==> config.mk <==
export PLATFORM = asap7
export DESIGN_NAME = cp0_tlb_regs_flat
export DESIGN_NICKNAME = d
export VERILOG_FILES = /design/src/rtl/cp0_tlb_regs_if.sv /design/src/rtl/cp0_tlb_regs.sv /design/src/flat_wrapper.sv
export SDC_FILE = /design/constraint.sdc
export NUM_CORES = 1
export LEC_CHECK = 0
export BUFFER_PORTS_ARGS = -buffer_cell BUFx2_ASAP7_75t_R
export CAP_MARGIN = 20
export CORE_UTILIZATION = 50
export CORNER = BC
export DETAILED_ROUTE_END_ITERATION = 8
export PLACE_DENSITY = 0.83
export SETUP_SLACK_MARGIN = 50.0
export SLEW_MARGIN = 20
export SYNTH_ARGS = -nofsm -noshare
export SYNTH_HDL_FRONTEND = slang
export SYNTH_SLANG_ARGS = --single-unit
==> constraint.sdc <==
# times in ps, capacitances in fF
create_clock -name clk -period 420 [get_ports clk]
set_input_delay 42 -clock clk [delete_from_list [all_inputs] [get_ports clk]]
set_output_delay 42 -clock clk [all_outputs]
set_load 2 [all_outputs]
==> src/rtl/cp0_tlb_regs_if.sv <==
// Pipeline-side bundle of cp0_tlb_regs: CP0 register access, TLB instruction
// handshake and TLB exception reporting.
interface cp0_tlb_regs_if;
    logic        mtc0_we;
    logic [4:0]  cp0_addr;
    logic [31:0] mtc0_wdata;
    logic [31:0] mfc0_rdata;
    logic        tlb_req;
    logic [2:0]  tlb_op;
    logic        tlb_busy;
    logic        tlb_done;
    logic        exc_tlb_valid;
    logic [31:0] exc_vaddr;

    modport master (
        output mtc0_we, cp0_addr, mtc0_wdata, tlb_req, tlb_op, exc_tlb_valid, exc_vaddr,
        input  mfc0_rdata, tlb_busy, tlb_done
    );

    modport slave (
        input  mtc0_we, cp0_addr, mtc0_wdata, tlb_req, tlb_op, exc_tlb_valid, exc_vaddr,
        output mfc0_rdata, tlb_busy, tlb_done
    );
endinterface

==> src/rtl/cp0_tlb_regs.sv <==
// CP0 TLB management registers and TLBR/TLBWI/TLBWR/TLBP sequencer feeding the MMU.
// Optional ASID storage in EntryHi[7:0] is enabled by defining CP0_TLB_ASID_EN.
module cp0_tlb_regs #(
    parameter int TLB_entry_num        = 16,
    parameter int Entry_id_width       = 4,
    parameter int in_tlb_config_width  = 160,
    parameter int out_tlb_config_width = 142
) (
    input  logic                            clk,
    input  logic                            rst,
    cp0_tlb_regs_if.slave                   bus,
    input  logic                            tlbp_hit,
    input  logic [in_tlb_config_width-1:0]  in_tlb_config,
    output logic [out_tlb_config_width-1:0] out_tlb_config,
    output logic [2:0]                      op_type
);

    localparam logic [Entry_id_width-1:0] RANDOM_TOP = Entry_id_width'(TLB_entry_num - 1);
    localparam logic [Entry_id_width-1:0] ID_ONE     = Entry_id_width'(1);

    localparam logic [2:0] OP_NONE = 3'b000;
    localparam logic [2:0] OP_TLBR = 3'b001;
    localparam logic [2:0] OP_TLBP = 3'b100;

    typedef enum logic [1:0] {
        ST_IDLE  = 2'b00,
        ST_ISSUE = 2'b01,
        ST_DONE  = 2'b10
    } state_t;

    state_t state_r;
    state_t state_nxt_s;

    logic [2:0]                op_type_r;
    logic                      busy_r;
    logic                      done_r;

    logic [18:0]               hi_vpn2_r;
    logic [29:0]               lo0_r;
    logic [29:0]               lo1_r;
    logic                      index_p_r;
    logic [Entry_id_width-1:0] index_r;
    logic [Entry_id_width-1:0] random_r;
    logic [Entry_id_width-1:0] random_nxt_s;
    logic [Entry_id_width-1:0] wired_r;
    logic [8:0]                ctx_base_r;
    logic [18:0]               ctx_badvpn2_r;
    logic [31:0]               badvaddr_r;
`ifdef CP0_TLB_ASID_EN
    logic [7:0]                asid_r;
`endif

    logic [31:0] entry_hi_s;
    logic [31:0] rdata_s;
    logic        wr_s;
    logic        wr_index_s;
    logic        wr_lo0_s;
    logic        wr_lo1_s;
    logic        wr_ctx_s;
    logic        wr_wired_s;
    logic        wr_hi_s;
    logic        tlbr_cap_s;
    logic        tlbp_cap_s;
    logic        unused_s;

    function automatic logic op_is_legal(input logic [2:0] op);
        case (op)
            3'b001, 3'b010, 3'b011, 3'b100: op_is_legal = 1'b1;
            default:                        op_is_legal = 1'b0;
        endcase
    endfunction

    assign wr_s       = bus.mtc0_we && !busy_r;
    assign wr_index_s = wr_s && (bus.cp0_addr == 5'd0);
    assign wr_lo0_s   = wr_s && (bus.cp0_addr == 5'd2);
    assign wr_lo1_s   = wr_s && (bus.cp0_addr == 5'd3);
    assign wr_ctx_s   = wr_s && (bus.cp0_addr == 5'd4);
    assign wr_wired_s = wr_s && (bus.cp0_addr == 5'd6);
    assign wr_hi_s    = wr_s && (bus.cp0_addr == 5'd10);

    assign tlbr_cap_s = (state_r == ST_ISSUE) && (op_type_r == OP_TLBR);
    assign tlbp_cap_s = (state_r == ST_ISSUE) && (op_type_r == OP_TLBP);

    assign op_type      = op_type_r;
    assign bus.tlb_busy = busy_r;
    assign bus.tlb_done = done_r;

    // Next-state logic of the TLB instruction sequencer
    always_comb begin
        state_nxt_s = state_r;
        case (state_r)
            ST_IDLE: begin
                if (bus.tlb_req && op_is_legal(bus.tlb_op)) begin
                    state_nxt_s = ST_ISSUE;
                end else begin
                    state_nxt_s = ST_IDLE;
                end
            end
            ST_ISSUE: state_nxt_s = ST_DONE;
            ST_DONE:  state_nxt_s = ST_IDLE;
            default:  state_nxt_s = ST_IDLE;
        endcase
    end

    // Sequencer state and its registered handshake outputs
    always_ff @(posedge clk or negedge rst) begin
        if (!rst) begin
            state_r   <= ST_IDLE;
            op_type_r <= OP_NONE;
            busy_r    <= 1'b0;
            done_r    <= 1'b0;
        end else begin
            state_r   <= state_nxt_s;
            op_type_r <= (state_nxt_s == ST_ISSUE) ? bus.tlb_op : OP_NONE;
            busy_r    <= (state_nxt_s != ST_IDLE);
            done_r    <= (state_nxt_s == ST_DONE);
        end
    end

    // Random counts down from the top to Wired, frozen while an op is in flight
    always_comb begin
        random_nxt_s = random_r;
        if (wr_wired_s) begin
            random_nxt_s = RANDOM_TOP;
        end else if (state_r != ST_IDLE) begin
            random_nxt_s = random_r;
        end else if ((wired_r >= RANDOM_TOP) || (random_r == wired_r)) begin
            random_nxt_s = RANDOM_TOP;
        end else begin
            random_nxt_s = random_r - ID_ONE;
        end
    end

    // Architectural TLB registers: mtc0 writes, TLBR/TLBP capture, exception latching
    always_ff @(posedge clk or negedge rst) begin
        if (!rst) begin
            hi_vpn2_r     <= 19'd0;
            lo0_r         <= 30'd0;
            lo1_r         <= 30'd0;
            index_p_r     <= 1'b0;
            index_r       <= '0;
            random_r      <= RANDOM_TOP;
            wired_r       <= '0;
            ctx_base_r    <= 9'd0;
            ctx_badvpn2_r <= 19'd0;
            badvaddr_r    <= 32'd0;
        end else begin
            random_r <= random_nxt_s;

            if (bus.exc_tlb_valid) begin
                hi_vpn2_r <= bus.exc_vaddr[31:13];
            end else if (tlbr_cap_s) begin
                hi_vpn2_r <= in_tlb_config[31:13];
            end else if (wr_hi_s) begin
                hi_vpn2_r <= bus.mtc0_wdata[31:13];
            end else begin
                hi_vpn2_r <= hi_vpn2_r;
            end

            if (tlbr_cap_s) begin
                lo0_r <= in_tlb_config[61:32];
                lo1_r <= in_tlb_config[93:64];
            end else begin
                lo0_r <= wr_lo0_s ? bus.mtc0_wdata[29:0] : lo0_r;
                lo1_r <= wr_lo1_s ? bus.mtc0_wdata[29:0] : lo1_r;
            end

            // A probe miss sets P but keeps the previous index bits
            if (tlbp_cap_s) begin
                index_p_r <= ~tlbp_hit;
                if (tlbp_hit) begin
                    index_r <= in_tlb_config[96 +: Entry_id_width];
                end else begin
                    index_r <= index_r;
                end
            end else if (wr_index_s) begin
                index_r <= bus.mtc0_wdata[Entry_id_width-1:0];
            end else begin
                index_r <= index_r;
            end

            wired_r    <= wr_wired_s ? bus.mtc0_wdata[Entry_id_width-1:0] : wired_r;
            ctx_base_r <= wr_ctx_s ? bus.mtc0_wdata[31:23] : ctx_base_r;

            if (bus.exc_tlb_valid) begin
                ctx_badvpn2_r <= bus.exc_vaddr[31:13];
                badvaddr_r    <= bus.exc_vaddr;
            end else begin
                ctx_badvpn2_r <= ctx_badvpn2_r;
                badvaddr_r    <= badvaddr_r;
            end
        end
    end

`ifdef CP0_TLB_ASID_EN
    // ASID is untouched by exceptions; only TLBR and mtc0 update it
    always_ff @(posedge clk or negedge rst) begin
        if (!rst) begin
            asid_r <= 8'd0;
        end else if (tlbr_cap_s) begin
            asid_r <= in_tlb_config[7:0];
        end else if (wr_hi_s) begin
            asid_r <= bus.mtc0_wdata[7:0];
        end else begin
            asid_r <= asid_r;
        end
    end

    assign entry_hi_s = {hi_vpn2_r, 5'd0, asid_r};
`else
    assign entry_hi_s = {hi_vpn2_r, 13'd0};
`endif

    // Combinational CP0 read port
    always_comb begin
        rdata_s = 32'd0;
        case (bus.cp0_addr)
            5'd0:    rdata_s = {index_p_r, {(31-Entry_id_width){1'b0}}, index_r};
            5'd1:    rdata_s = {{(32-Entry_id_width){1'b0}}, random_r};
            5'd2:    rdata_s = {2'd0, lo0_r};
            5'd3:    rdata_s = {2'd0, lo1_r};
            5'd4:    rdata_s = {ctx_base_r, ctx_badvpn2_r, 4'd0};
            5'd6:    rdata_s = {{(32-Entry_id_width){1'b0}}, wired_r};
            5'd8:    rdata_s = badvaddr_r;
            5'd10:   rdata_s = entry_hi_s;
            default: rdata_s = 32'd0;
        endcase
    end

    assign bus.mfc0_rdata = rdata_s;

    // Configuration bus toward the MMU; unassigned bits stay zero
    always_comb begin
        out_tlb_config                        = '0;
        out_tlb_config[31:0]                  = entry_hi_s;
        out_tlb_config[63:32]                 = {2'd0, lo0_r};
        out_tlb_config[95:64]                 = {2'd0, lo1_r};
        out_tlb_config[96 +: Entry_id_width]  = index_r;
        out_tlb_config[102 +: Entry_id_width] = random_r;
    end

    assign unused_s = ^{in_tlb_config, bus.mtc0_wdata, bus.exc_vaddr};

endmodule

==> src/flat_wrapper.sv <==
// flat-port wrapper written by rule: the top's interface ports become plain ports
module cp0_tlb_regs_flat 
#(
    parameter int TLB_entry_num        = 16,
    parameter int Entry_id_width       = 4,
    parameter int in_tlb_config_width  = 160,
    parameter int out_tlb_config_width = 142
)
  (clk, rst, tlbp_hit, in_tlb_config, out_tlb_config, op_type, bus_mtc0_we, bus_cp0_addr, bus_mtc0_wdata, bus_tlb_req, bus_tlb_op, bus_exc_tlb_valid, bus_exc_vaddr, bus_mfc0_rdata, bus_tlb_busy, bus_tlb_done);
  cp0_tlb_regs_if bus_i ();
  input  logic clk;
  input  logic rst;
  input  logic tlbp_hit;
  input  logic [in_tlb_config_width-1:0] in_tlb_config;
  output logic [out_tlb_config_width-1:0] out_tlb_config;
  output logic [2:0] op_type;
  input wire logic [$bits(bus_i.mtc0_we)-1:0] bus_mtc0_we;
  input wire logic [$bits(bus_i.cp0_addr)-1:0] bus_cp0_addr;
  input wire logic [$bits(bus_i.mtc0_wdata)-1:0] bus_mtc0_wdata;
  input wire logic [$bits(bus_i.tlb_req)-1:0] bus_tlb_req;
  input wire logic [$bits(bus_i.tlb_op)-1:0] bus_tlb_op;
  input wire logic [$bits(bus_i.exc_tlb_valid)-1:0] bus_exc_tlb_valid;
  input wire logic [$bits(bus_i.exc_vaddr)-1:0] bus_exc_vaddr;
  output wire logic [$bits(bus_i.mfc0_rdata)-1:0] bus_mfc0_rdata;
  output wire logic [$bits(bus_i.tlb_busy)-1:0] bus_tlb_busy;
  output wire logic [$bits(bus_i.tlb_done)-1:0] bus_tlb_done;
  assign bus_i.mtc0_we = bus_mtc0_we;
  assign bus_i.cp0_addr = bus_cp0_addr;
  assign bus_i.mtc0_wdata = bus_mtc0_wdata;
  assign bus_i.tlb_req = bus_tlb_req;
  assign bus_i.tlb_op = bus_tlb_op;
  assign bus_i.exc_tlb_valid = bus_exc_tlb_valid;
  assign bus_i.exc_vaddr = bus_exc_vaddr;
  assign bus_mfc0_rdata = bus_i.mfc0_rdata;
  assign bus_tlb_busy = bus_i.tlb_busy;
  assign bus_tlb_done = bus_i.tlb_done;
  cp0_tlb_regs #(.TLB_entry_num(TLB_entry_num), .Entry_id_width(Entry_id_width), .in_tlb_config_width(in_tlb_config_width), .out_tlb_config_width(out_tlb_config_width)) u_core (.clk(clk), .rst(rst), .bus(bus_i), .tlbp_hit(tlbp_hit), .in_tlb_config(in_tlb_config), .out_tlb_config(out_tlb_config), .op_type(op_type));
endmodule
# == Word-level counts from Yosys, hierarchy flattened ==
# Index checks and enable logic that the tools add are counted.
# totals
mem_bits_rw,0
reg_bits,159
memories,0
output_inout_bits,179
latchBits,0
in_bits,238
mem_bits_ro,0
word_cells,77
# op_classes
n_mul,0
reduce_logical,22
n_div,0
n_lt_le_gt_ge,1
addsub,1
bitwise,1
mux,19
eq_ne,19
shifts,0
# op_table
op,n
$pmux W32 S8,1
$mux W30,4
$mux W19,3
$mux W4,6
$eq A5 B2 Y1 const B,2
$eq A5 B3 Y1 const B,2
$eq A5 B4 Y1 const B,2
$logic_and A1 B1 Y1,10
$reduce_bool A2 Y1,5
$eq A3 B1 Y1 const B,2
$eq A3 B2 Y1 const B,2
$eq A3 B3 Y1 const B,2
$eq A5 B1 Y1 const B,1
$logic_not A5 Y1,1
$eq A2 B1 Y1 const B,2
$eq A4 B4 Y1,1
$ge A4 B4 Y1 const B,1
$pmux W2 S2,1
$reduce_or A4 Y1,1
$sub A4 B1 Y4 const B,1
$mux W1,3
$mux W3,1
$reduce_bool A3 Y1,1
$eq A2 B2 Y1 const B,1
other kinds (7),7

# == Depth between registers and ports, before layout ==
# Gate-level depths: netlist of the first run.
# depth
word_depth,9
depth_mapped,8
mapped_depth_nobuf,5

# == Least setup slack after synthesis of the first run ==
# No wires, ideal clock.
# synth_timing
kind,in2out
startpoint,in bus_cp0_addr[3]
endpoint,out bus_mfc0_rdata[14]
path_stages,8
t_arrival_ps,187.5
n_path_buf,3
required_ps,378.0
path_slack_ps,190.5
cell_sequence,BUFx3 -> INVx1 -> OR3x1 -> OR2x2 -> BUFx2 -> BUFx2 -> OA222x2 -> NAND2x1
# synth_between
elab_chain_cells,2
elab_cells_between_ends,9
classes_between,eq/ne: 7; mux: 1; reduce/logical: 1
# synth_lines
item,line,text
from (decl),flat_wrapper.sv:18,input wire logic [$bits(bus_i.cp0_addr)-1:0] bus_cp0_addr;
"$eq A5 B4 Y1, or another cell as far along",cp0_tlb_regs.sv:217,case (bus.cp0_addr)
$pmux W32 S8 *,cp0_tlb_regs.sv:217,
to (decl),flat_wrapper.sv:24,output wire logic [$bits(bus_i.mfc0_rdata)-1:0] bus_mfc0_rdata;
# Mark *: on every way between the ends. The rest lies on a longest branch, timed or not.

==> flow_metrics.env, run 1 <==
export IMPL_outcome="completed"
export IMPL_pre_cts_slack_ps=82.6
export IMPL_initial_utilization=0.506
export IMPL_clkPwrFrac=0.261
export IMPL_synth_avg_cell_area_um2=0.136
export IMPL_cts_hold_fix_buffers=83
export IMPL_yosysTopAreaCellShare=0.436
export IMPL_hold_viol=0
export IMPL_drt_iter0_markers=328
export IMPL_clock_path_buffers=2
export IMPL_cp_required_ps=467
export IMPL_path_class="reg -> reg"
export IMPL_p_sw_w=0.000643
export IMPL_wirelength_um=3750
export IMPL_slew_headroom=0.414
export IMPL_p_int_w=0.00125
export IMPL_setup_viol=0
export IMPL_worstSetupStartpointType="register"
export IMPL_ff2ff_setup_slack_ps=107
export IMPL_grt_pass1_wl_um=5420
export IMPL_seq_area_frac_synth=0.436
export IMPL_period_share=0.744
export IMPL_cp_end_kind="register"
export IMPL_rsz0062_at_grt="no"
export IMPL_max_freq_mhz=3200
export IMPL_drtPass1Iterations=4
export IMPL_areaGrowthSynthToFinish_pct=29.9
export IMPL_maxCapViolCount=0
export IMPL_ctsRootBufferMaster="BUFx4"
export IMPL_clock_latency_ps=63
export IMPL_ys_top_cells_by_count="DFFASRHQNx1, AO21x1, BUFx2"
export IMPL_track_usage=0.143
export IMPL_worstPathBufferInverterCount=1
export IMPL_setup_slack_ps=107
export IMPL_cts_buffers=17
export IMPL_pwr_share_seq=0.377
export IMPL_hold_class="in -> reg"
export IMPL_crit_fanout=47
export IMPL_cts_tree="built"
export IMPL_dieArea_um2=308
export IMPL_p_sw_frac=0.339
export IMPL_synth_cell_types=30
export IMPL_cp_data_arrival_time_ps=359
export IMPL_synth_flop_cell="DFFASRHQNx1"
export IMPL_fp_dieH_um=17.5
export IMPL_cts_clk_slew_worst_paths_ps=13
export IMPL_ioPinCount=417
export IMPL_path_common_cell="OA211x2"
export IMPL_fp_dieW_um=17.5
export IMPL_cts_num_sinks=139
export IMPL_critPathSlowestCell="OA211x2"
export IMPL_skew_ps=4.54
export IMPL_leakagePower_nw=78.4
export IMPL_numPortBuffers=284
export IMPL_m4_length_um=602
export IMPL_drc_errors=0
export IMPL_fp_coreArea_um2=239
export IMPL_async_flop_share=1.00
export IMPL_routedWlPerCell_um=2.52
export IMPL_worst_pin_slew_ps=187
export IMPL_cp_top_family="compound AO/OA/AOI/OAI gates"
export IMPL_fin_nets=1600
export IMPL_num_rows=57
export IMPL_tns_ps=0
export IMPL_slowest_delay_ps=92
export IMPL_place_gp_congestion=0.601
export IMPL_diodes=0
export IMPL_cts_setup_buffers=0
export IMPL_grt_start_max_net_pins=54
export IMPL_yosys_register_bits=139
export IMPL_synth_area_um2=121
export IMPL_synthTopCellsByArea="DFFASRHQNx1, AO21x1, BUFx2"
export IMPL_wl_m3_um=1770
export IMPL_yosys_warnings=1
export IMPL_cts_htree_levels=4
export IMPL_yosysTopAreaCell="DFFASRHQNx1"
export IMPL_overflow=0
export IMPL_drt_antenna_violating_nets=0
export IMPL_min_period_ps=313
export IMPL_path_cells="INVx2 -> OR5x2 -> OA211x2 -> NAND2x1 -> OA211x2"
export IMPL_p_per_area_nw_per_um2=12100
export IMPL_dp_hpwl_um=2680
export IMPL_num_fill_cells=1288
export IMPL_syn_inst=888
export IMPL_ir_drop_uv=4270
export IMPL_wl_m2_um=1160
export IMPL_vias=10700
export IMPL_drive_gt1_frac=0.456
export IMPL_ctsResizeCount=0
export IMPL_via_per_inst=7.20
export IMPL_synth_most_common_cell="DFFASRHQNx1"
export IMPL_slew_violations=0
export IMPL_first_global_vias=10000
export IMPL_p_comb_frac=0.362
## state kept, by name, indices dropped and copies added (netlist names)
register / count
u_core.badvaddr_r: 31
u_core.lo0_r: 30
u_core.lo1_r: 30
u_core.hi_vpn2_r: 19
u_core.ctx_base_r: 9
u_core.index_r: 4
u_core.random_r: 4
u_core.wired_r: 4
u_core.op_type: 3
u_core.bus.tlb_busy: 1
u_core.bus.tlb_done: 1
u_core.ctx_badvpn2_r: 1
u_core.index_p_r: 1
u_core.state_r: 1
## per-layer routing
metal,global-route usage,vias to the layer above,part of all wire
M6,0,0,0
M3,0.286,1122,0.47
M1,-,3764,-
M7,0,-,0
M2,0.320,5593,0.31
M4,0.0523,228,0.16
M5,0.0471,0,0.057
## stage by stage
step | hold WS (ps) | cells | total power (W) | util | area [µm²]
6_report | 2.57 | 1488 | 0.00190 | 0.657 | 157
5_1_grt | 0.152 | 1488 | 0.00194 | 0.657 | 157
4_1_cts | 1.03 | 1481 | 0.00189 | 0.655 | 156
3_5_place_dp | 47.1 | 1367 | 0.00138 | 0.609 | 145
3_3_place_gp | 47.2 | 1366 | 0.00137 | 0.608 | 145
2_1_floorplan | 16.2 | 1080 | 0.00117 | - | 129
## cell usage in the layout (no fill, tap or decap), types with 22 or more instances in the layout
cell         instances
AND2x2              65
AO21x1             120
BUFx2              374
DFFASRHQNx1        139
INVx1               97
NAND2x1             62
NOR2x1              38
OA211x2             33
OA21x2              37
OA22x2              38
OR3x1               22
TIEHIx1            139
TIELOx1             55
## final timing paths
kind | start | end | cells after the start
setup / recovery | u_core.bus.tlb_done | u_core.hi_vpn2_r[6] | 5
hold / removal | bus_exc_vaddr[2] | u_core.badvaddr_r[2] | 3
setup reg to reg | u_core.bus.tlb_done | u_core.hi_vpn2_r[6] | 5
hold reg to reg | u_core.ctx_base_r[5] | u_core.ctx_base_r[5] | 2
max in group asynchronous | rst | u_core.ctx_badvpn2_r[18] | 5
min in group asynchronous | rst | u_core.lo0_r[10] | 3
## tightest hold or removal path: stages
cell and delay, ps:
BUFx2 11, BUFx2 12, AO21x1 13
## cells by family after synthesis
group | after synthesis | synth area share
compound gates | 278 | 0.260
xor+xnor | 7 | 0.00930
buf+inv | 220 | 0.112
flops | 139 | 0.436
other cells | 2 | 0.000725
simple gates | 242 | 0.182
## area by class of cell
type	count	area (µm²)	area share
clock buffer	20	3.91	0.0249
clock inverter	11	1.01	0.00642
inverter	100	4.42	0.0282
multi-input combinational	527	54.6	0.348
sequential	139	52.7	0.336
tap	114	3.32	0.0212
tie	194	8.49	0.0541
timing repair buffer	383	28.4	0.181
## power groups by stage
| stage | Combinational, W | Clock (W) | Sequential, W |
|---|---|---|---|
| after floorplan | 0.000469 | 0 | 0.000700 |
| after global placement | 0.000652 | 0 | 0.000720 |
| after detailed placement | 0.000660 | 0 | 0.000722 |
| after CTS | 0.000680 | 0.000496 | 0.000713 |
| after global routing | 0.000710 | 0.000511 | 0.000721 |
| final | 0.000686 | 0.000496 | 0.000715 |
Note: power is estimated with default switching activity, not from simulation.
==> run 2: changes to the inputs <==
Settings changed: ABC_AREA set to 1, CORE_UTILIZATION 50 to 47, PLACE_DENSITY 0.83 to 0.8.
Clock period 420 ps to 280 ps, I/O delays scaled along.
==> run 2 against run 1 <==
Largest cell class unchanged. Clock-buffer cell count unchanged. Design area grew 23%. Synthesized cell count increased by 24%. Critical endpoint is now u_core.hi_vpn2_r[4]. Sequential share of layout area decreased by 6.3 points. Register-to-register slack got worse by 73 ps. Die area up 21%. Cell count is 29% higher. Global-route usage about the same. Utilization shrank 0.10 points. Area after synthesis up 17%.
==> flow_metrics.env, run 2 <==
export IMPL_fin_nets=2020
export IMPL_maxCapViolCount=0
export IMPL_fp_dieH_um=19.3
export IMPL_wirelength_um=4440
export IMPL_fp_coreArea_um2=294
export IMPL_drc_errors=0
export IMPL_grt_start_max_net_pins=75
export IMPL_ir_drop_uv=6630
export IMPL_synth_cell_types=33
export IMPL_cp_required_ps=327
export IMPL_cts_buffers=17
export IMPL_synth_xor_xnor_area_share=0.00796
export IMPL_hold_viol=0
export IMPL_vias=13100
export IMPL_seq_area_frac_synth=0.374
export IMPL_async_flop_share=1.00
export IMPL_setup_slack_ps=34.7
export IMPL_cts_htree_levels=4
export IMPL_reg_top3="u_core.badvaddr_r x31, u_core.lo0_r x30, u_core.lo1_r x30"
export IMPL_first_global_vias=12500
export IMPL_synth_comb_area_leader="simple AND/OR/NAND/NOR gates"
export IMPL_synth_fa_ha_area_frac=0
export IMPL_max_freq_mhz=4080
export IMPL_synth_avg_cell_area_um2=0.128
export IMPL_numPortBuffers=284
export IMPL_hold_class="in -> reg"
export IMPL_outcome="completed"
export IMPL_fp_dieW_um=19.3
export IMPL_ff2ff_path_depth=8
export IMPL_overflow=0
export IMPL_synthTopCellsByArea="DFFASRHQNx1, NAND2x1, AOI21x1"
export IMPL_synth_area_um2=141
export IMPL_cp_end_kind="register"
export IMPL_setup_viol=0
export IMPL_tns_ps=0
export IMPL_drt_antenna_violating_nets=0
export IMPL_grt_pass1_wl_um=6600
export IMPL_via_per_inst=6.83
export IMPL_whs_ps=1.75
export IMPL_worst_pin_slew_ps=136
export IMPL_rsz0062_at_grt="yes"
export IMPL_worstSetupStartpointType="register"
export IMPL_min_from="bus_exc_vaddr[22]"
export IMPL_dp_hpwl_um=3060
export IMPL_num_rows=63
export IMPL_cts_clk_slew_worst_paths_ps=15
export IMPL_yosys_register_bits=139
export IMPL_cts_tree="built"
export IMPL_pre_cts_slack_ps=30.6
export IMPL_areaGrowthSynthToFinish_pct=36.9
export IMPL_track_usage=0.143
export IMPL_clock_latency_ps=63
export IMPL_cts_num_sinks=139
export IMPL_ctsRootBufferMaster="BUFx4"
export IMPL_path_class="reg -> reg"
export IMPL_period_share=0.876
export IMPL_yosysTopAreaCell="DFFASRHQNx1"
export IMPL_worstHoldPathCells=4
export IMPL_drt_iter0_markers=305
export IMPL_crit_path_start="u_core.state_r[0]"
export IMPL_layout_commonest_cell="BUFx2"
export IMPL_ys_top_cells_by_count="INVx1, NAND2x1, DFFASRHQNx1"
export IMPL_finalPower_w=0.00311
export IMPL_skew_ps=4.66
export IMPL_synth_flop_cell="DFFASRHQNx1"
export IMPL_leakagePower_nw=100
export IMPL_dieArea_um2=373
export IMPL_routedWlPerCell_um=2.31
export IMPL_yosysTopAreaCellShare=0.374
export IMPL_p_per_area_nw_per_um2=16100
export IMPL_layout_common_cells="BUFx2, INVx1, NAND2x1"
export IMPL_ioPinCount=417
export IMPL_crit_fanout=40
export IMPL_synth_compound_area_frac=0.238
export IMPL_slew_headroom=0.574
export IMPL_post_route_util=0.656
export IMPL_synth_most_common_cell="INVx1"
export IMPL_min_period_ps=245
export IMPL_drive_gt1_frac=0.410
export IMPL_largest_reg_flops=31
export IMPL_clock_path_buffers=2
export IMPL_slew_violations=0
export IMPL_r2r_start="u_core.state_r[0]"
export IMPL_diodes=0
export IMPL_regMostFlops="u_core.badvaddr_r"
export IMPL_drtPass1Iterations=4
export IMPL_yosys_warnings=1
export IMPL_synthSimpleGateAreaFrac=0.261
export IMPL_syn_inst=1105
export IMPL_place_gp_congestion=0.571
export IMPL_initial_utilization=0.480
export IMPL_cp_data_arrival_time_ps=292
==> run 2: cell count changes in the layout (fill, tap and decap cells not counted), sizes merged, moves of 63 or more <==
cell,delta
AO21,-72
AOI21,+88
BUF,+200
INV,+71
NAND2,+90
OAI21,+63
==> run 2: path summary, 6_finish.rpt <==
| check | endpoint | slack [ps] |
|---|---|---|
| max | u_core.hi_vpn2_r[4] | 35 |
| min | u_core.badvaddr_r[22] | 2 |
| max reg2reg | u_core.hi_vpn2_r[4] | 35 |
| min reg2reg | u_core.lo0_r[10] | 42 |
| max in group asynchronous | u_core.random_r[3] | 210 |
| min in group asynchronous | u_core.lo1_r[12] | 10 |
==> run 2: logic make-up after synthesis <==
group,count (synthesis)
flops,139
compound gates,291
simple gates,377
buf+inv,289
other cells,2
xor+xnor,7
==> run 2: final cells by class <==
| type | instances | area (µm²) |
|---|---|---|
| Fill cell | 1447 | 101 |
| Clock buffer | 20 | 3.95 |
| Timing Repair Buffer | 583 | 43.6 |
| Tie cell | 194 | 8.49 |
| Tap cell | 126 | 3.67 |
| Inverter | 172 | 7.73 |
| Sequential cell | 139 | 52.7 |
| Clock inverter | 11 | 1.21 |
| Multi-Input combinational cell | 675 | 71.6 |
==> run 2: metal layers <==
layer / routed length [µm] / GRT usage
M2: 1340 / 0.302
M3: 2190 / 0.306
M4: 694 / 0.0512
M5: 204 / 0.0382
M6: 1 / 0
M7: 2 / 0
==> run 2: worst max-delay path, stage by stage (launching register included) <==
cell         delay, ps
DFFASRHQNx1         50
INVx1               16
NAND2x2             10
INVx2               10
BUFx3               30
AND4x1              41
OAI21x1              8
BUFx2               19
AOI21x1              9
==> run 2: through the flow <==
stage	std cells	area, µm²
3_3_place_gp	1619	168
4_1_cts	1909	192
2_1_floorplan	1297	149
5_1_grt	1920	193
3_5_place_dp	1619	168
6_report	1920	193
==> run 2: where the power goes <==
group	total, W	switching [W]	leakage (nW)	internal [W]
Sequential	0.00106	0.000133	16.1	0.000929
Clock	0.000761	0.000343	4.50	0.000418
Combinational	0.00129	0.000734	79.6	0.000551
==> run 2: timing repair <==
action                                 4_1_cts  5_1_grt
endpoints found under the hold margin      157        7
setup endpoints to repair                   70       91
hold buffers                               253        6
gates resized for setup                      3        8
pin swaps                                    2        1
cloned                                       0        0
setup buffers                                6        5
==> run 3: changes to the inputs <==
Settings changed: BUFFER_PORTS_ARGS -buffer_cell BUFx2_ASAP7_75t_R to unset, CORE_UTILIZATION 47 to 50, CTS_BUF_LIST set to BUFx4_ASAP7_75t_R, DONT_BUFFER_PORTS set to 1, PLACE_DENSITY 0.8 to 0.7.
==> run 3 against run 2 <==
Non-clock buffer count down 174. Fmax fell by 1.2%. Utilization is 0.90 points lower. Clock-buffer cell count down 2. First-iteration DRC count decreased by 9.8%. Hold slack improved by 1.2 ps. Cell count is 9.2% lower. Largest cell class unchanged. Sequential share of layout area up 2.2 points. Total power shrank 15%. Sequential power about the same.
==> flow_metrics.env, run 3 (synthesized netlist as in run 2, its figures left out) <==
export IMPL_outcome="completed"
export IMPL_layout_common_cells="BUFx2, INVx1, NAND2x1"
export IMPL_leakagePower_nw=91.3
export IMPL_reg2reg_to="u_core.hi_vpn2_r[3]"
export IMPL_m4_length_um=627
export IMPL_min_period_ps=248
export IMPL_ctsRootBufferMaster="BUFx4"
export IMPL_period_share=0.887
export IMPL_p_per_area_nw_per_um2=14800
export IMPL_path_class="reg -> reg"
export IMPL_cts_buffers=17
export IMPL_cp_end_kind="register"
export IMPL_regMostFlops="u_core.badvaddr_r"
export IMPL_clkPwrFrac=0.189
export IMPL_cts_num_sinks=139
export IMPL_fp_coreArea_um2=276
export IMPL_dp_cells=1325
export IMPL_wirelength_um=4270
export IMPL_p_int_w=0.00151
export IMPL_drtPass1Iterations=4
export IMPL_worst_pin_slew_ps=186
export IMPL_dp_hpwl_um=2790
export IMPL_p_comb_frac=0.409
export IMPL_drt_antenna_violating_nets=0
export IMPL_crit_fanout=40
export IMPL_path_cells="INVx1 -> NAND2x2 -> INVx2 -> BUFx4f -> AND4x1 -> BUFx2 -> OAI21x1 -> AOI21x1"
export IMPL_reg_top3="u_core.badvaddr_r x31, u_core.lo0_r x30, u_core.lo1_r x30"
export IMPL_ff2ff_path_depth=8
export IMPL_clock_path_buffers=2
export IMPL_p_sw_frac=0.428
export IMPL_p_sw_w=0.00113
export IMPL_fp_dieW_um=18.8
export IMPL_max_freq_mhz=4030
export IMPL_cp_required_ps=323
export IMPL_via_per_inst=7.01
export IMPL_hold_class="in -> reg"
export IMPL_slew_headroom=0.418
export IMPL_cp_data_arrival_time_ps=291
export IMPL_track_usage=0.139
export IMPL_post_route_util=0.647
export IMPL_r2r_start="u_core.state_r[0]"
export IMPL_hold_viol=0
export IMPL_first_global_vias=10800
export IMPL_vias=12200
export IMPL_min_from="in_tlb_config[44]"
export IMPL_cts_clk_slew_worst_paths_ps=22
export IMPL_ioPinCount=417
export IMPL_num_fill_cells=1366
export IMPL_clock_latency_ps=58
export IMPL_worstSetupStartpointType="register"
export IMPL_slowest_delay_ps=52
export IMPL_ff2ff_setup_slack_ps=32
export IMPL_wl_m3_um=2070
export IMPL_routedWlPerCell_um=2.45
export IMPL_rsz0062_at_grt="no"
export IMPL_largest_reg_flops=31
export IMPL_endpoint="u_core.hi_vpn2_r[3]"
export IMPL_slew_violations=0
export IMPL_drt_iter0_markers=275
export IMPL_drive_gt1_frac=0.347
export IMPL_overflow=0
export IMPL_final_cells=1743
export IMPL_diodes=0
export IMPL_num_rows=61
export IMPL_fp_dieH_um=18.8
export IMPL_ir_drop_uv=4850
export IMPL_grt_start_max_net_pins=140
export IMPL_drc_errors=0
export IMPL_areaGrowthSynthToFinish_pct=26.6
export IMPL_place_gp_congestion=0.571
export IMPL_grt_pass1_wl_um=5960
export IMPL_wl_m2_um=1320
export IMPL_maxCapViolCount=0
export IMPL_layout_commonest_cell="BUFx2"
export IMPL_setup_viol=0
export IMPL_crit_path_start="u_core.state_r[0]"
export IMPL_tns_ps=0
export IMPL_initial_utilization=0.511
export IMPL_pwr_share_seq=0.402
export IMPL_cts_tree="built"
export IMPL_dieArea_um2=353
export IMPL_cts_htree_levels=4
export IMPL_numPortBuffers=0
export IMPL_fin_nets=1846
export IMPL_skew_ps=5.16
export IMPL_critPathSlowestCell="DFFASRHQNx1"
[run 3: changes by cell type in the layout (fill, tap and decap cells not counted), sizes merged]
cell,previous run,this run
INV,182,186
CKINVDC,1,0
BUF,603,427
[run 3: final cells by class]
cell class                 count  area [µm²]  area share
clock buffer                  18        1.84      0.0103
clock inverter                14        1.17     0.00653
inverter                     172        7.71      0.0432
multi-input combinational    675        71.7       0.401
sequential                   139        52.7       0.295
tap                          122        3.56      0.0199
tie                          194        8.49      0.0475
timing repair buffer         409        31.4       0.176
[run 3: how the worst min path moves through the flow]
stage	end	slack, ps	cells after the start
after floorplan	u_core.random_r[0]	2	0
after global placement	u_core.lo1_r[16]	19	0
after detailed placement	u_core.lo0_r[13]	19	0
after CTS	u_core.lo1_r[17]	-18	3
after global routing	u_core.badvaddr_r[1]	0.4	4
final	u_core.lo0_r[12]	3	6
[run 3: routing by layer]
layer / share of wire / track usage
M2: 0.31 / 0.306
M3: 0.49 / 0.283
M4: 0.15 / 0.0492
M5: 0.058 / 0.0464
M6: 0 / 0
M7: 0 / 0
[run 3: per-stage QoR]
step / hold slack, ps / setup WS, ps / total power, W / cell area, µm²
6_report: 2.95 / 31.7 / 0.00263 / 179
5_1_grt: 0.370 / 33.8 / 0.00271 / 179
4_1_cts: -18.5 / 50.9 / 0.00258 / 170
3_5_place_dp: 19.0 / 39.1 / 0.00199 / 146
3_3_place_gp: 19.0 / 40.8 / 0.00198 / 146
2_1_floorplan: 2.21 / 79.1 / 0.00191 / 149
[run 3: power groups by stage]
stage / clock (W) / combinational (W) / sequential [W]
CTS: 0.000497 / 0.00103 / 0.00106
global route: 0.000517 / 0.00113 / 0.00107
global placement: 0 / 0.000907 / 0.00107
floorplan: 0 / 0.000858 / 0.00106
finish: 0.000499 / 0.00108 / 0.00106
detailed placement: 0 / 0.000913 / 0.00108
[run 3: what timing repair did]
item,in CTS,in global routing
pin swaps,3,3
setup buffers,5,8
hold endpoints to repair,273,91
hold buffers,273,98
setup endpoints to repair,75,76
[run 3: worst max-delay path, delay by kind of cell, from the launching register on]
kind	cells	cell delay [ps]
buffers and inverters	4	66
DFF	1	52
and+or+nand+nor	2	52
AOI/OAI and AO/OA	2	17
